[src/rtl/telemetry_pkg.sv]
// Shared types and frame constants for the telemetry sample scheduler.
package telemetry_pkg;

    typedef enum logic [2:0] {
        IDLE,
        SNAP,
        SEND,
        WAIT_ACK,
        WAIT_DONE
    } state_t;

    localparam int         NUM_CH        = 4;
    localparam int         FRAME_LEN     = 5;
    localparam logic [7:0] HDR_C         = 8'h43;
    localparam logic [7:0] HDR_H         = 8'h48;
    localparam logic [7:0] CH_ASCII_BASE = 8'h30;

endpackage

[src/rtl/uart_sample_scheduler_if.sv]
// Byte handshake between the sample scheduler and uart_tx.
interface uart_sample_scheduler_if;

    logic       tx_start;
    logic [7:0] tx_data;
    logic       tx_busy;

    modport master (output tx_start, output tx_data, input tx_busy);
    modport slave  (input tx_start, input tx_data, output tx_busy);

endinterface

[src/rtl/uart_sample_scheduler_edge_decim.sv]
// Rising-edge detect on the codec strobe plus the every-(decim+1)th edge divider.
module sample_edge_decim #(
    parameter int DECIM_W = 8
) (
    input  logic               CLK,
    input  logic               rst,
    input  logic               sample_clk,
    input  logic [DECIM_W-1:0] decim,
    output logic               eligible
);

    logic               last_sample_clk;
    logic [DECIM_W-1:0] decim_cnt;
    logic               edge_det;
    logic               cnt_hit;

    assign edge_det = sample_clk & ~last_sample_clk;
    // ">=" rather than "==" so a decim lowered below the running count still fires next edge.
    assign cnt_hit  = (decim_cnt >= decim);
    assign eligible = edge_det & cnt_hit;

    // NOTE: sequential state uses <= so every register samples pre-edge values.
    always_ff @(posedge CLK) begin
        if (rst) begin
            last_sample_clk <= 1'b0;
            decim_cnt       <= '0;
        end else begin
            last_sample_clk <= sample_clk;
            if (edge_det) begin
                decim_cnt <= cnt_hit ? '0 : decim_cnt + 1'b1;
            end
        end
    end

endmodule

[src/rtl/uart_sample_scheduler.sv]
// Snapshots four codec channels on a decimated sample strobe and streams "CH<n>" MSB LSB frames to uart_tx.
module uart_sample_scheduler
    import telemetry_pkg::*;
#(
    parameter int W       = 16,
    parameter int DECIM_W = 8
) (
    input  logic                    CLK,
    input  logic                    rst,
    input  logic                    sample_clk,
    input  logic [W-1:0]            sample_in0,
    input  logic [W-1:0]            sample_in1,
    input  logic [W-1:0]            sample_in2,
    input  logic [W-1:0]            sample_in3,
    input  logic [NUM_CH-1:0]       ch_enable,
    input  logic [DECIM_W-1:0]      decim,
    uart_sample_scheduler_if.master tx,
    output logic                    sweep_active,
    output logic                    sweep_done,
    output logic [DECIM_W-1:0]      drop_count
);

    state_t            state, state_n;
    logic [W-1:0]      shadow [NUM_CH];
    logic [NUM_CH-1:0] mask_q;
    logic [1:0]        cur_ch, cur_ch_n, first_ch, next_ch;
    logic              next_valid;
    logic [2:0]        byte_idx, byte_idx_n;
    logic [7:0]        cur_byte, tx_data_n;
    logic              tx_start_n, sweep_active_n, sweep_done_n;
    logic              snap_load, eligible, drop_hit;

    sample_edge_decim #(.DECIM_W(DECIM_W)) u_edge_decim (
        .CLK        (CLK),
        .rst        (rst),
        .sample_clk (sample_clk),
        .decim      (decim),
        .eligible   (eligible)
    );

    // The sweep_done cycle still counts as busy, so an edge landing there is a drop.
    assign drop_hit = eligible & (sweep_active | sweep_done);

    // Lowest enabled channel, and lowest enabled channel strictly above cur_ch.
    always_comb begin
        first_ch   = '0;
        next_ch    = '0;
        next_valid = 1'b0;
        for (int i = NUM_CH - 1; i >= 0; i--) begin
            if (mask_q[i]) begin
                first_ch = 2'(i);
            end
            if (mask_q[i] && (i > int'(cur_ch))) begin
                next_ch    = 2'(i);
                next_valid = 1'b1;
            end
        end
    end

    always_comb begin
        case (byte_idx)
            3'd0:    cur_byte = HDR_C;
            3'd1:    cur_byte = HDR_H;
            3'd2:    cur_byte = CH_ASCII_BASE + {6'b0, cur_ch};
            3'd3:    cur_byte = shadow[cur_ch][W-1 -: 8];
            default: cur_byte = shadow[cur_ch][7:0];
        endcase
    end

    // NOTE: every output of this block gets a default first, so no path can infer a latch.
    always_comb begin
        state_n        = state;
        cur_ch_n       = cur_ch;
        byte_idx_n     = byte_idx;
        tx_start_n     = 1'b0;
        tx_data_n      = tx.tx_data;
        sweep_active_n = sweep_active;
        sweep_done_n   = 1'b0;
        snap_load      = 1'b0;
        case (state)
            IDLE: begin
                if (eligible && !sweep_done && (ch_enable != '0)) begin
                    snap_load      = 1'b1;
                    sweep_active_n = 1'b1;
                    state_n        = SNAP;
                end
            end
            SNAP: begin
                cur_ch_n   = first_ch;
                byte_idx_n = '0;
                state_n    = SEND;
            end
            SEND: begin
                if (!tx.tx_busy) begin
                    tx_start_n = 1'b1;
                    tx_data_n  = cur_byte;
                    state_n    = WAIT_ACK;
                end
            end
            WAIT_ACK: begin
                if (tx.tx_busy) begin
                    state_n = WAIT_DONE;
                end
            end
            WAIT_DONE: begin
                if (!tx.tx_busy) begin
                    if (byte_idx < 3'(FRAME_LEN - 1)) begin
                        byte_idx_n = byte_idx + 3'd1;
                        state_n    = SEND;
                    end else if (next_valid) begin
                        cur_ch_n   = next_ch;
                        byte_idx_n = '0;
                        state_n    = SEND;
                    end else begin
                        sweep_done_n   = 1'b1;
                        sweep_active_n = 1'b0;
                        state_n        = IDLE;
                    end
                end
            end
            default: state_n = IDLE;
        endcase
    end

    always_ff @(posedge CLK) begin
        if (rst) begin
            state <= IDLE;
        end else begin
            state <= state_n;
        end
    end

    always_ff @(posedge CLK) begin
        if (rst) begin
            cur_ch       <= '0;
            byte_idx     <= '0;
            tx.tx_start  <= 1'b0;
            tx.tx_data   <= '0;
            sweep_active <= 1'b0;
            sweep_done   <= 1'b0;
            drop_count   <= '0;
        end else begin
            cur_ch       <= cur_ch_n;
            byte_idx     <= byte_idx_n;
            tx.tx_start  <= tx_start_n;
            tx.tx_data   <= tx_data_n;
            sweep_active <= sweep_active_n;
            sweep_done   <= sweep_done_n;
            if (drop_hit && (drop_count != '1)) begin
                drop_count <= drop_count + 1'b1;
            end
        end
    end

    // NOTE: snapshot storage has no reset; it is only read after a load in IDLE.
    always_ff @(posedge CLK) begin
        if (snap_load) begin
            shadow[0] <= sample_in0;
            shadow[1] <= sample_in1;
            shadow[2] <= sample_in2;
            shadow[3] <= sample_in3;
            mask_q    <= ch_enable;
        end
    end

endmodule

[src/flat_wrapper.sv]
// flat-port wrapper written by rule: the top's interface ports become plain ports
module uart_sample_scheduler_flat import telemetry_pkg::*;
#(
    parameter int W       = 16,
    parameter int DECIM_W = 8
)
  (CLK, rst, sample_clk, sample_in0, sample_in1, sample_in2, sample_in3, ch_enable, decim, sweep_active, sweep_done, drop_count, tx_tx_start, tx_tx_data, tx_tx_busy);
  uart_sample_scheduler_if tx_i ();
  input  logic CLK;
  input  logic rst;
  input  logic sample_clk;
  input  logic [W-1:0] sample_in0;
  input  logic [W-1:0] sample_in1;
  input  logic [W-1:0] sample_in2;
  input  logic [W-1:0] sample_in3;
  input  logic [NUM_CH-1:0] ch_enable;
  input  logic [DECIM_W-1:0] decim;
  output logic sweep_active;
  output logic sweep_done;
  output logic [DECIM_W-1:0] drop_count;
  output wire logic [$bits(tx_i.tx_start)-1:0] tx_tx_start;
  output wire logic [$bits(tx_i.tx_data)-1:0] tx_tx_data;
  input wire logic [$bits(tx_i.tx_busy)-1:0] tx_tx_busy;
  assign tx_tx_start = tx_i.tx_start;
  assign tx_tx_data = tx_i.tx_data;
  assign tx_i.tx_busy = tx_tx_busy;
  uart_sample_scheduler #(.W(W), .DECIM_W(DECIM_W)) u_core (.CLK(CLK), .rst(rst), .sample_clk(sample_clk), .sample_in0(sample_in0), .sample_in1(sample_in1), .sample_in2(sample_in2), .sample_in3(sample_in3), .ch_enable(ch_enable), .decim(decim), .tx(tx_i), .sweep_active(sweep_active), .sweep_done(sweep_done), .drop_count(drop_count));
endmodule
[config.mk]
export PLATFORM = ihp-sg13g2
export DESIGN_NAME = uart_sample_scheduler_flat
export DESIGN_NICKNAME = d
export VERILOG_FILES = /design/src/rtl/telemetry_pkg.sv /design/src/rtl/uart_sample_scheduler_if.sv /design/src/rtl/uart_sample_scheduler_edge_decim.sv /design/src/rtl/uart_sample_scheduler.sv /design/src/flat_wrapper.sv
export SDC_FILE = /design/constraint.sdc
export NUM_CORES = 1
export LEC_CHECK = 0
export BUFFER_PORTS_ARGS = -buffer_cell sg13g2_buf_1
export CAP_MARGIN = 20
export CORE_ASPECT_RATIO = 0.75
export CORE_UTILIZATION = 23
export DETAILED_ROUTE_END_ITERATION = 8
export GPL_ROUTABILITY_DRIVEN = 0
export PLACE_DENSITY = 0.37
export SYNTH_ARGS = -nofsm -noshare
export SYNTH_HDL_FRONTEND = slang
export SYNTH_HIERARCHICAL = 1
export SYNTH_SLANG_ARGS = --single-unit
[constraint.sdc]
create_clock -name CLK -period 3.41 [get_ports CLK]
set_input_delay 0.682 -clock CLK [delete_from_list [all_inputs] [get_ports CLK]]
set_output_delay 0.682 -clock CLK [all_outputs]
set_load 0.01 [all_outputs]
# After elaboration in Yosys (flattened, before gate mapping)
# Memories as Yosys holds them, arrays and structs flattened. A register that Yosys moved wholly into a read port is not among the register bits.
# Cells that the tools add are included.
[totals]
ramBits = 64
wordCells = 104
out_inout_bits = 19
n_memories = 1
ff_bits = 40
inputBits = 80
[op_classes]
eq_ne = 16
addsub = 4
bitwise_logic = 8
mux = 40
n_reduce_logical = 19
order_cmp = 5
[mem_list]
columns = ["name", "words", "word_bits", "rd", "rd_ports_with_merged_regs", "write_ports", "line_no", "source"]
rows = [
  ["u_core.shadow", 4, 16, 1, 1, 4, "uart_sample_scheduler.sv:24", "logic [W-1:0] shadow [NUM_CH];"],
]
[ops]
columns = ["cell", "count"]
rows = [
  ["case mux 8 bit (4 select lines)", 1],
  ["two-way mux 2 bit", 13],
  ["two-way mux 3 bit", 8],
  ["adder 8 x 1 -> 8 bit, second input constant", 2],
  ["case mux 3 bit (5 select lines)", 1],
  ["two-way mux 1 bit", 13],
  ["== test 3 x 2 -> 1 bit, second input constant", 4],
  ["inequality test 2 bit, second input constant", 5],
  ["greater-or-equal comparator 8 bit", 1],
  ["two-way mux 8 bit", 1],
  ["inequality test 8 bit, second input constant", 1],
  ["AND reduction 4 bit", 2],
  ["adder 6 x 2 -> 7 bit, first input constant", 1],
  ["== test 3 x 1 -> 1 bit, second input constant", 2],
  ["logical AND 1 bit", 6],
  ["logical NOT 3 bit", 2],
  ["case mux 3 bit (2 select lines)", 1],
  ["AND reduction 5 bit", 1],
  ["> comparator 2 bit, first input constant", 2],
  ["inequality test 2 x 1 -> 1 bit, second input constant", 2],
  ["NOT 1 bit", 4],
  ["case mux 2 bit (2 select lines)", 1],
  ["nonzero test 2 bit", 2],
  ["nonzero test 4 bit", 1],
  ["other kinds (13)", 15],
]

# Longest topological paths before layout
# Gate-level depths: netlist (run 1).
[depth]
word_depth = 11
mapped_depth = 11
ltp_nobuf = 10

# Cells and area by module
# Netlist (run 1), hierarchy kept.
[by_module_without_submodules]
columns = ["mod", "cells_per_inst", "seq_area_each_um2", "area_each_um2", "instances"]
rows = [
  ["uart_sample_scheduler", 353, 4751.9, 8545.6, 1],
  ["sample_edge_decim", 70, 440.9, 1021.4, 1],
]

# Least setup slack after synthesis (run 1)
# Ideal clock, no wire load.
[synth_path]
path_type = "input port to flip-flop"
startpoint = "input port decim[7]"
endpoint = "register u_core.mask_q[1]"
arrival_ns = 1.853
path_stages = 9
n_path_buf = 2
path_slack_ns = 1.435
setup_time_ns = 0.122
t_required_ns = 3.288
cell_sequence = "a22oi_1 > and4_1 > a22oi_1 > a21oi_2 > nand2b_1 > nor4_2 > buf_8 > buf_16 > mux2_1"
[synth_via]
elab_chain_cells = 6
[synth_rtl]
columns = ["item", "line_no", "source"]
rows = [
  ["from (decl)", "flat_wrapper.sv:17", "input logic [DECIM_W-1:0] decim;"],
  ["greater-or-equal comparator 8 bit", "uart_sample_scheduler_edge_decim.sv:19", "assign cnt_hit = (decim_cnt >= decim);"],
  ["bitwise AND 1 bit", "uart_sample_scheduler_edge_decim.sv:20", "assign eligible = edge_det & cnt_hit;"],
  ["via u_core.eligible", "uart_sample_scheduler.sv:31", "logic snap_load, eligible, drop_hit;"],
  ["logical AND 1 bit (2 in series)", "uart_sample_scheduler.sv:82", "if (eligible && !sweep_done && (ch_enable != '0)) begin"],
  ["two-way mux 1 bit", "uart_sample_scheduler.sv:82", ""],
  ["two-way mux 1 bit", "uart_sample_scheduler.sv:80", "case (state)"],
  ["to (signal assigned)", "uart_sample_scheduler.sv:162", "mask_q <= ch_enable;"],
  ["to (decl)", "uart_sample_scheduler.sv:25", "logic [NUM_CH-1:0] mask_q;"],
]
# The timed path passes the listed nets, and every way through them passes these cells.
# A chain may end at the register's enable or synchronous reset.

==> impl_metrics.yaml, run 1 <==
finish:
  nFillCells: 2728
  fin_nets: 727
  drive_gt1_frac: 0.0399
  syn_to_final_growth_pct: 19.8
  final_util: 0.280
  final_common_cell: "buf_1"
  multi_input_area_um2: 3700
  num_antenna_cells: 0
  seqCellArea_um2: 5190
  layout_common_cells: "124 x buf_1, 106 x dfrbpq_1, 106 x tiehi"
floorplanning:
  dieArea_um2: 57200
  tap_cells: 0
  ioPinCount: 99
  die_w_um: 271
  coreArea_um2: 40900
  die_h_um: 212
  num_rows: 46
  start_util: 0.234
grt:
  overflow: 0
  grt_pass1_wl_um: 28600
  busiest_layer: "Metal2"
  grt_antenna_before_repair: 0
  use_metal3: 0.0817
  grtUsagemetal2: 0.102
  grtUsageTotal: 0.0455
  first_global_vias: 3982
  grt_max_degree: 17
  use_metal4: 0
cts:
  cts-root-buf: "buf_8"
  clock-sinks: 106
  clk_latency_ps: 300
  clk_pin_slew_worst_paths_ps: 30
  cts_inserted_buffers: 17
  htreeDepth: 4
  tritoncts: "built"
  postCtsSetupBuffers: 0
  hold_buffers: 0
  clk_path_buf_depth: 2
  cts_resized: 0
placed_design:
  dpl.hpwl_um: 15500
  pre_cts_ws_ps: 777
  port_buffers: 98
hold_path:
  min-delay-start: "u_core/tx.tx_data[6]"
  hold_path.class: "flip-flop to flip-flop"
outcome:
  violations: "fanout limit"
  status: "finished with violations"
route:
  wl_per_cell_um: 29.2
  vias: 3471
  drtAntennaViolNets: 0
  drc: 0
  drtIter0Drc: 100
  totalWireLength_um: 19000
  via_per_inst: 5.33
  first_pass_iters: 4
setup_path:
  critPathCaptureType: "flip-flop"
  timing.rr.start: "u_core/u_edge_decim/decim_cnt[1]"
  crit_start: "decim[7]"
  crit_type: "input pin to flip-flop"
  crit_arrival_ps: 2450
  critPathRequiredTime_ps: 3590
  worst_setup_path_start_kind: "input pin"
  worst-path-max-fanout: 8
synth:
  avgSynthCellArea_um2: 22.6
  synth_top_area_frac: 0.543
  yosys_warnings: 5
  ys_ff_latch: 106
  syn_area_um2: 9570
  yosys-top-cells-area: "dfrbpq_1 54%, mux2_1 14%, mux4_1 6.4%"
  synth_area_leader_cell: "dfrbpq_1"
  syn_inst: 423
  ys_seq_area_frac: 0.543
  synth_cell_types: 34
  synth_flop_cell: "dfrbpq_1"
run:
  maxCapViolCount: 0
timing:
  min_period_ps: 2270
  timing.fmax_ghz: 0.441
  worst_pin_slew_ps: 456
  hold_violations: 0
  finalSetupTns_ps: 0
  clock_skew_ps: 3.02
  rsz0062_at_grt: "false"
  fin_hold_ws_ps: 303
  worst_slack_ps: 1140
  fin_crit_sh: 0.665
  setup_viol: 0
  report.final.slew_viol_count: 0
  slew_headroom: 0.818
  fanout_violations: 1
pwr:
  power.density_nw_per_um2: 269
  power.leakage_nw: 1890
  peakVddDrop_mv: 2.17
stage by stage:
stage	power [mW]	cells	instance area, um2
floorplan	1.95	527	10300
global placement	2.01	628	10700
detailed placement	2.01	628	10700
CTS	3.12	651	11500
global route	3.19	651	11500
finish	3.08	651	11500
power breakdown:
| part | total [mW] | internal (mW) | switching [mW] |
|---|---|---|---|
| Clock | 1.09 | 0.708 | 0.377 |
| Combinational | 0.149 | 0.0857 | 0.0634 |
| Sequential | 1.84 | 1.81 | 0.0351 |
layout make-up:
class,instances,area share
Clock inverter,6,0.00285
Timing Repair Buffer,126,0.0801
Inverter,18,0.00855
Clock buffer,17,0.0654
Sequential cell,106,0.453
Multi-Input combinational cell,272,0.323
Tie cell,106,0.0671
cells by family after synthesis:
logic type	synth area share
flip-flops	0.543
buffers and inverters	0.0690
AND/OR/NAND/NOR	0.111
multiplexers	0.202
AO/OA/AOI/OAI	0.0588
XOR/XNOR	0.0152
other	0.00152
metal layers:
| metal | wire [um] | vias up |
|---|---|---|
| Metal4 | 118 | 0 |
| Metal1 | - | 1948 |
| Metal3 | 9110 | 17 |
| Metal2 | 9780 | 1506 |
| Metal5 | 0 | - |
final timing paths:
path / endpoint / slack, ps / depth (start not counted)
worst min-delay path: u_core/tx.tx_data[6] / 300 / 2
worst max-delay path: u_core/shadow[0][6] / 1140 / 11
worst max register to register: u_core/shadow[0][6] / 1320 / 11
worst min register to register: u_core/tx.tx_data[6] / 300 / 2
worst max-delay path, stage by stage:
cell,delay (ps)
buf_1,60
a22oi_1,90
and4_1,170
a22oi_1,140
a21oi_2,210
nand2b_1,130
nor4_2,230
buf_2,150
buf_1,160
buf_1,210
mux2_1,200
Yosys cell counts, types with 5 or more instances:
library cell and instances:
dfrbpq_1 106, mux2_1 73, nor2_1 27, o21ai_1 22, a21oi_1 18, inv_1 18, nand2b_1 18, mux4_1 16
nor3_1 16, nand2_1 12, nor2b_1 11, a22oi_1 9, nand3_1 9, buf_1 8, buf_16 8, and2_1 6
a221oi_1 5, xnor2_1 5, xor2_1 5
state kept, by name (all words and copies together), names as in the netlist, 2 cells and up, named ones only:
register                       count
u_core/byte_idx                    3
u_core/mask_q                      4
u_core/drop_count                  8
u_core/state                       3
u_core/shadow                     64
u_core/tx.tx_data                  8
u_core/cur_ch                      2
u_core/u_edge_decim/decim_cnt      8
No activity file was read; power rests on OpenSTA's default activity.
==> run 2, diff against run 1 <==
Clock period 3.41 ns to 2.3 ns, I/O delays scaled along.
==> run 2 against run 1 <==
Net effect:
- the run still ends with fanout limit unresolved
- die area is the same
- power grew 48%
- global-route usage is essentially flat
- largest cell class unchanged
==> impl_metrics.yaml, run 2 (synthesis results as in run 1) <==
finish:
  final_common_cell: "buf_1"
  largest_register_ffs: 64
  fin_nets: 726
  num_antenna_cells: 0
  final_cells: 650
  stdcell_area_um2: 11500
  top_register: "u_core/shadow"
  layout_common_cells: "117 x buf_1, 106 x dfrbpq_1, 106 x tiehi"
  syn_to_final_growth_pct: 20.3
  drive_gt1_frac: 0.0492
pwr:
  power_mw: 4.57
  seqPwrFrac: 0.598
  power.density_nw_per_um2: 397
  power.leakage_nw: 1890
  p_int_mw: 3.86
  switchingPower_mw: 0.709
  power_frac_clock: 0.353
  peakVddDrop_mv: 3.86
  pwr-share-comb: 0.048
  p_sw_frac: 0.155
cts:
  postCtsSetupBuffers: 0
  clk_pin_slew_worst_paths_ps: 30
  htreeDepth: 4
  clk_path_buf_depth: 2
  tritoncts: "built"
  clock-sinks: 106
  cts_inserted_buffers: 17
  clk_latency_ps: 300
  hold_buffers: 0
  cts-root-buf: "buf_8"
  cts_resized: 0
placed_design:
  placed_area_um2: 10700
  placed_cells: 627
  dpl.hpwl_um: 15300
  port_buffers: 98
grt:
  grt_max_degree: 17
  grt_pass1_wl_um: 28800
  grtUsageTotal: 0.0457
  grt_antenna_before_repair: 0
  first_global_vias: 3989
  overflow: 0
timing:
  finalSetupTns_ps: 0
  timing.fmax_ghz: 0.560
  worst_pin_slew_ps: 368
  rsz0062_at_grt: "false"
  report.final.slew_viol_count: 0
  slew_headroom: 0.853
  clock_skew_ps: 2.84
  fin_crit_sh: 0.776
  min_period_ps: 1780
  hold_violations: 0
  fanout_violations: 1
  setup_viol: 0
setup_path:
  slowest_delay_ps: 230
  worst-path-max-fanout: 7
  worst_setup_path_start_kind: "flip-flop"
  crit_top_cell: "buf_8"
  crit_path_cell_trace: "nor2b_1, a221oi_1, o21ai_1, a22oi_1, a21oi_2, nand2b_1, nor4_2, buf_8, buf_8, buf_1, mux2_1"
  crit_arrival_ps: 1970
  crit_type: "flip-flop to flip-flop"
  reg2reg_slack_ps: 520
  critPathRequiredTime_ps: 2480
  cp_slowest_cell: "dfrbpq_1"
  critPathCaptureType: "flip-flop"
outcome:
  status: "finished with violations"
  violations: "fanout limit"
hold_path:
  hold_path.class: "flip-flop to flip-flop"
floorplanning:
  tap_cells: 0
  die_h_um: 212
  dieArea_um2: 57200
  coreArea_um2: 40900
  num_rows: 46
  start_util: 0.234
  ioPinCount: 99
  die_w_um: 271
route:
  wl_per_cell_um: 29.5
  drtIter0Drc: 93
  vias: 3473
  drtAntennaViolNets: 0
  first_pass_iters: 4
  drc: 0
  via_per_inst: 5.34
  totalWireLength_um: 19200
run:
  maxCapViolCount: 0
run 2: stage by stage:
step           setup WS (ps)  utilization  hold WS [ps]
2_1_floorplan            547            -           288
3_5_place_dp             228        0.262           302
6_report                 516        0.281           306
5_1_grt                  267        0.281           313
3_3_place_gp             216        0.262           305
4_1_cts                  448        0.281           302
run 2: worst max-delay path: cells and delay by family, from the launching register on:
kind	cells	cell delay, ps
flops	1	230
buf+inv	3	390
compound gates	4	430
simple gates	3	400
mux	1	190
run 2: final cells by class:
type	instances	area [um2]
Tie cell	106	769
Timing Repair Buffer	125	965
Sequential cell	106	5190
Clock buffer	17	749
Inverter	18	98.0
Clock inverter	6	32.7
Fill cell	2735	29400
Multi-Input combinational cell	272	3700
run 2: final timing paths:
kind,cells after the start,from,to
setup / recovery,11,u_core/u_edge_decim/decim_cnt[1],u_core/mask_q[1]
hold / removal,2,u_core/tx.tx_data[6],u_core/tx.tx_data[6]
setup reg to reg,11,u_core/u_edge_decim/decim_cnt[1],u_core/mask_q[1]
hold reg to reg,2,u_core/tx.tx_data[6],u_core/tx.tx_data[6]
run 2: layer usage:
metal   wire, um  track usage
Metal2      9830        0.102
Metal3      9310       0.0822
Metal4        62            0
Metal5         0            0
run 2: power by group through the flow:
stage	sequential (mW)	clock [mW]	combinational [mW]
finish	2.73	1.62	0.220
global route	2.75	1.74	0.248
global placement	2.76	0	0.221
detailed placement	2.76	0	0.220
CTS	2.74	1.67	0.222
floorplan	2.74	0	0.156
==> run 3, diff against run 2 <==
Clock period 2.3 ns to 1.8 ns, I/O delays scaled along.
==> run 3 against run 2 <==
Net effect:
- the flow still finishes with violations (fanout limit)
- non-clock buffer count grew 12
- hold slack lost 71 ps
- via count rose by 1.5%
- sequential cell count unchanged
- first-iteration DRC count rose by 7.5%
- cell count grew 1.8%
- sequential power increased by 28%
- register-to-register slack worse by 350 ps
==> impl_metrics.yaml, run 3 (synthesis results as in run 1) <==
run:
  maxCapViolCount: 0
timing:
  worst_pin_slew_ps: 368
  fanout_violations: 1
  fin_crit_sh: 0.910
  finalSetupTns_ps: 0
  fin_hold_ws_ps: 235
  clock_skew_ps: 12.1
  timing.fmax_ghz: 0.610
  slew_headroom: 0.853
  setup_viol: 0
  min_period_ps: 1640
  report.final.slew_viol_count: 0
  hold_violations: 0
pwr:
  peakVddDrop_mv: 4.70
  power.leakage_nw: 1870
  power.density_nw_per_um2: 492
cts:
  clk_pin_slew_worst_paths_ps: 30
  clk_path_buf_depth: 2
  cts-root-buf: "buf_8"
  clk_latency_ps: 310
  htreeDepth: 4
  clock-sinks: 106
  cts_inserted_buffers: 17
  tritoncts: "built"
finish:
  syn_to_final_growth_pct: 24.1
  final_cells: 662
  layout_common_cells: "119 x buf_1, 106 x dfrbpq_1, 106 x tiehi"
  top_register: "u_core/shadow"
  largest_register_ffs: 64
  fin_nets: 738
  drive_gt1_frac: 0.0665
  num_antenna_cells: 0
  final_common_cell: "buf_1"
route:
  totalWireLength_um: 19400
  wl_per_cell_um: 29.3
  first_pass_iters: 4
  drtIter0Drc: 100
  drc: 0
  drtAntennaViolNets: 0
  via_per_inst: 5.32
  vias: 3524
grt:
  grt_max_degree: 17
  grtUsageTotal: 0.0459
  use_metal3: 0.0828
  overflow: 0
  grt_pass1_wl_um: 28900
  use_metal4: 0
  first_global_vias: 4002
  grt_antenna_before_repair: 0
  busiest_layer: "Metal2"
  grtUsagemetal2: 0.102
floorplanning:
  num_rows: 46
  start_util: 0.234
  die_w_um: 271
  die_h_um: 212
  tap_cells: 0
  coreArea_um2: 40900
  dieArea_um2: 57200
  ioPinCount: 99
setup_path:
  worst-path-max-fanout: 8
  slowest_delay_ps: 230
  crit_arrival_ps: 1820
  worst_setup_path_start_kind: "flip-flop"
  crit_path_cell_trace: "nor2b_1, a221oi_1, o21ai_1, a22oi_1, a21oi_2, nand2b_1, nor4_2, buf_8, buf_8, buf_1, mux2_1"
  critPathCaptureType: "flip-flop"
  crit_type: "flip-flop to flip-flop"
  cp_slowest_cell: "dfrbpq_1"
  critPathRequiredTime_ps: 1980
  crit_top_cell: "buf_8"
placed_design:
  dpl.hpwl_um: 15600
  placed_cells: 637
  port_buffers: 98
outcome:
  violations: "fanout limit"
  status: "finished with violations"
hold_path:
  hold_path.class: "input pin to flip-flop"
==> run 3: cell count changes in the layout (fill, tap and decap cells not counted) <==
| cell | previous run | this run |
|---|---|---|
| buf_1 | 117 | 119 |
| buf_8 | 4 | 8 |
| nand2b_2 | 0 | 1 |
| buf_16 | 16 | 21 |
| nor3_2 | 2 | 3 |
| buf_2 | 5 | 4 |
| nor3_1 | 16 | 15 |
| nand2b_1 | 18 | 17 |
| buf_4 | 0 | 2 |
==> run 3: stage by stage <==
step / area, um2 / total power, mW / worst slack, ps / util
after global placement: 11100 / 3.81 / -49.8 / 0.270
final: 11900 / 5.84 / 162 / 0.290
after floorplan: 10300 / 3.70 / 147 / -
after global routing: 11900 / 6.05 / -23.2 / 0.290
after detailed placement: 11100 / 3.81 / -61.6 / 0.270
after CTS: 11800 / 5.93 / 76.4 / 0.289
==> run 3: worst max-delay path, delay by kind of cell, from the launching register on <==
family                 cells  cell delay, ps
AOI/OAI and AO/OA          4             410
buffers and inverters      3             330
DFF                        1             230
muxes                      1             160
and+or+nand+nor            3             380
==> run 3: repair_timing <==
action | in CTS | in global routing
setup buffers | 0 | 2
hold buffers | 0 | 0
gates resized for setup | 0 | 3
endpoints found under the setup margin | 0 | 31
==> run 3: power breakdown <==
group,switching [mW],internal (mW)
registers,0.0657,3.43
clock network,0.721,1.34
logic,0.120,0.164
==> run 3: worst paths after layout <==
kind                            slack (ps)  cells after the start                             start                             endpoint
worst max register to register         160                     11  u_core/u_edge_decim/decim_cnt[1]                 u_core/shadow[2][12]
worst min-delay path                   240                      2                        sample_clk  u_core/u_edge_decim/last_sample_clk
worst min register to register         310                      2              u_core/tx.tx_data[6]                 u_core/tx.tx_data[6]
worst max-delay path                   160                     11  u_core/u_edge_decim/decim_cnt[1]                 u_core/shadow[2][12]
==> run 3: routing by layer <==
metal / vias up / share of wire / routed length, um
Metal5: - / 0 / 0
Metal4: 0 / 0.0013 / 25
Metal3: 9 / 0.48 / 9310
Metal2: 1541 / 0.52 / 10100
Metal1: 1974 / - / -
==> run 3: layout make-up <==
type | count | area, um2
fill | 2754 | 29000
multi-input combinational | 272 | 3710
inverter | 18 | 98.0
sequential | 106 | 5190
clock buffer | 17 | 749
timing repair buffer | 137 | 1320
clock inverter | 6 | 32.7
tie | 106 | 769
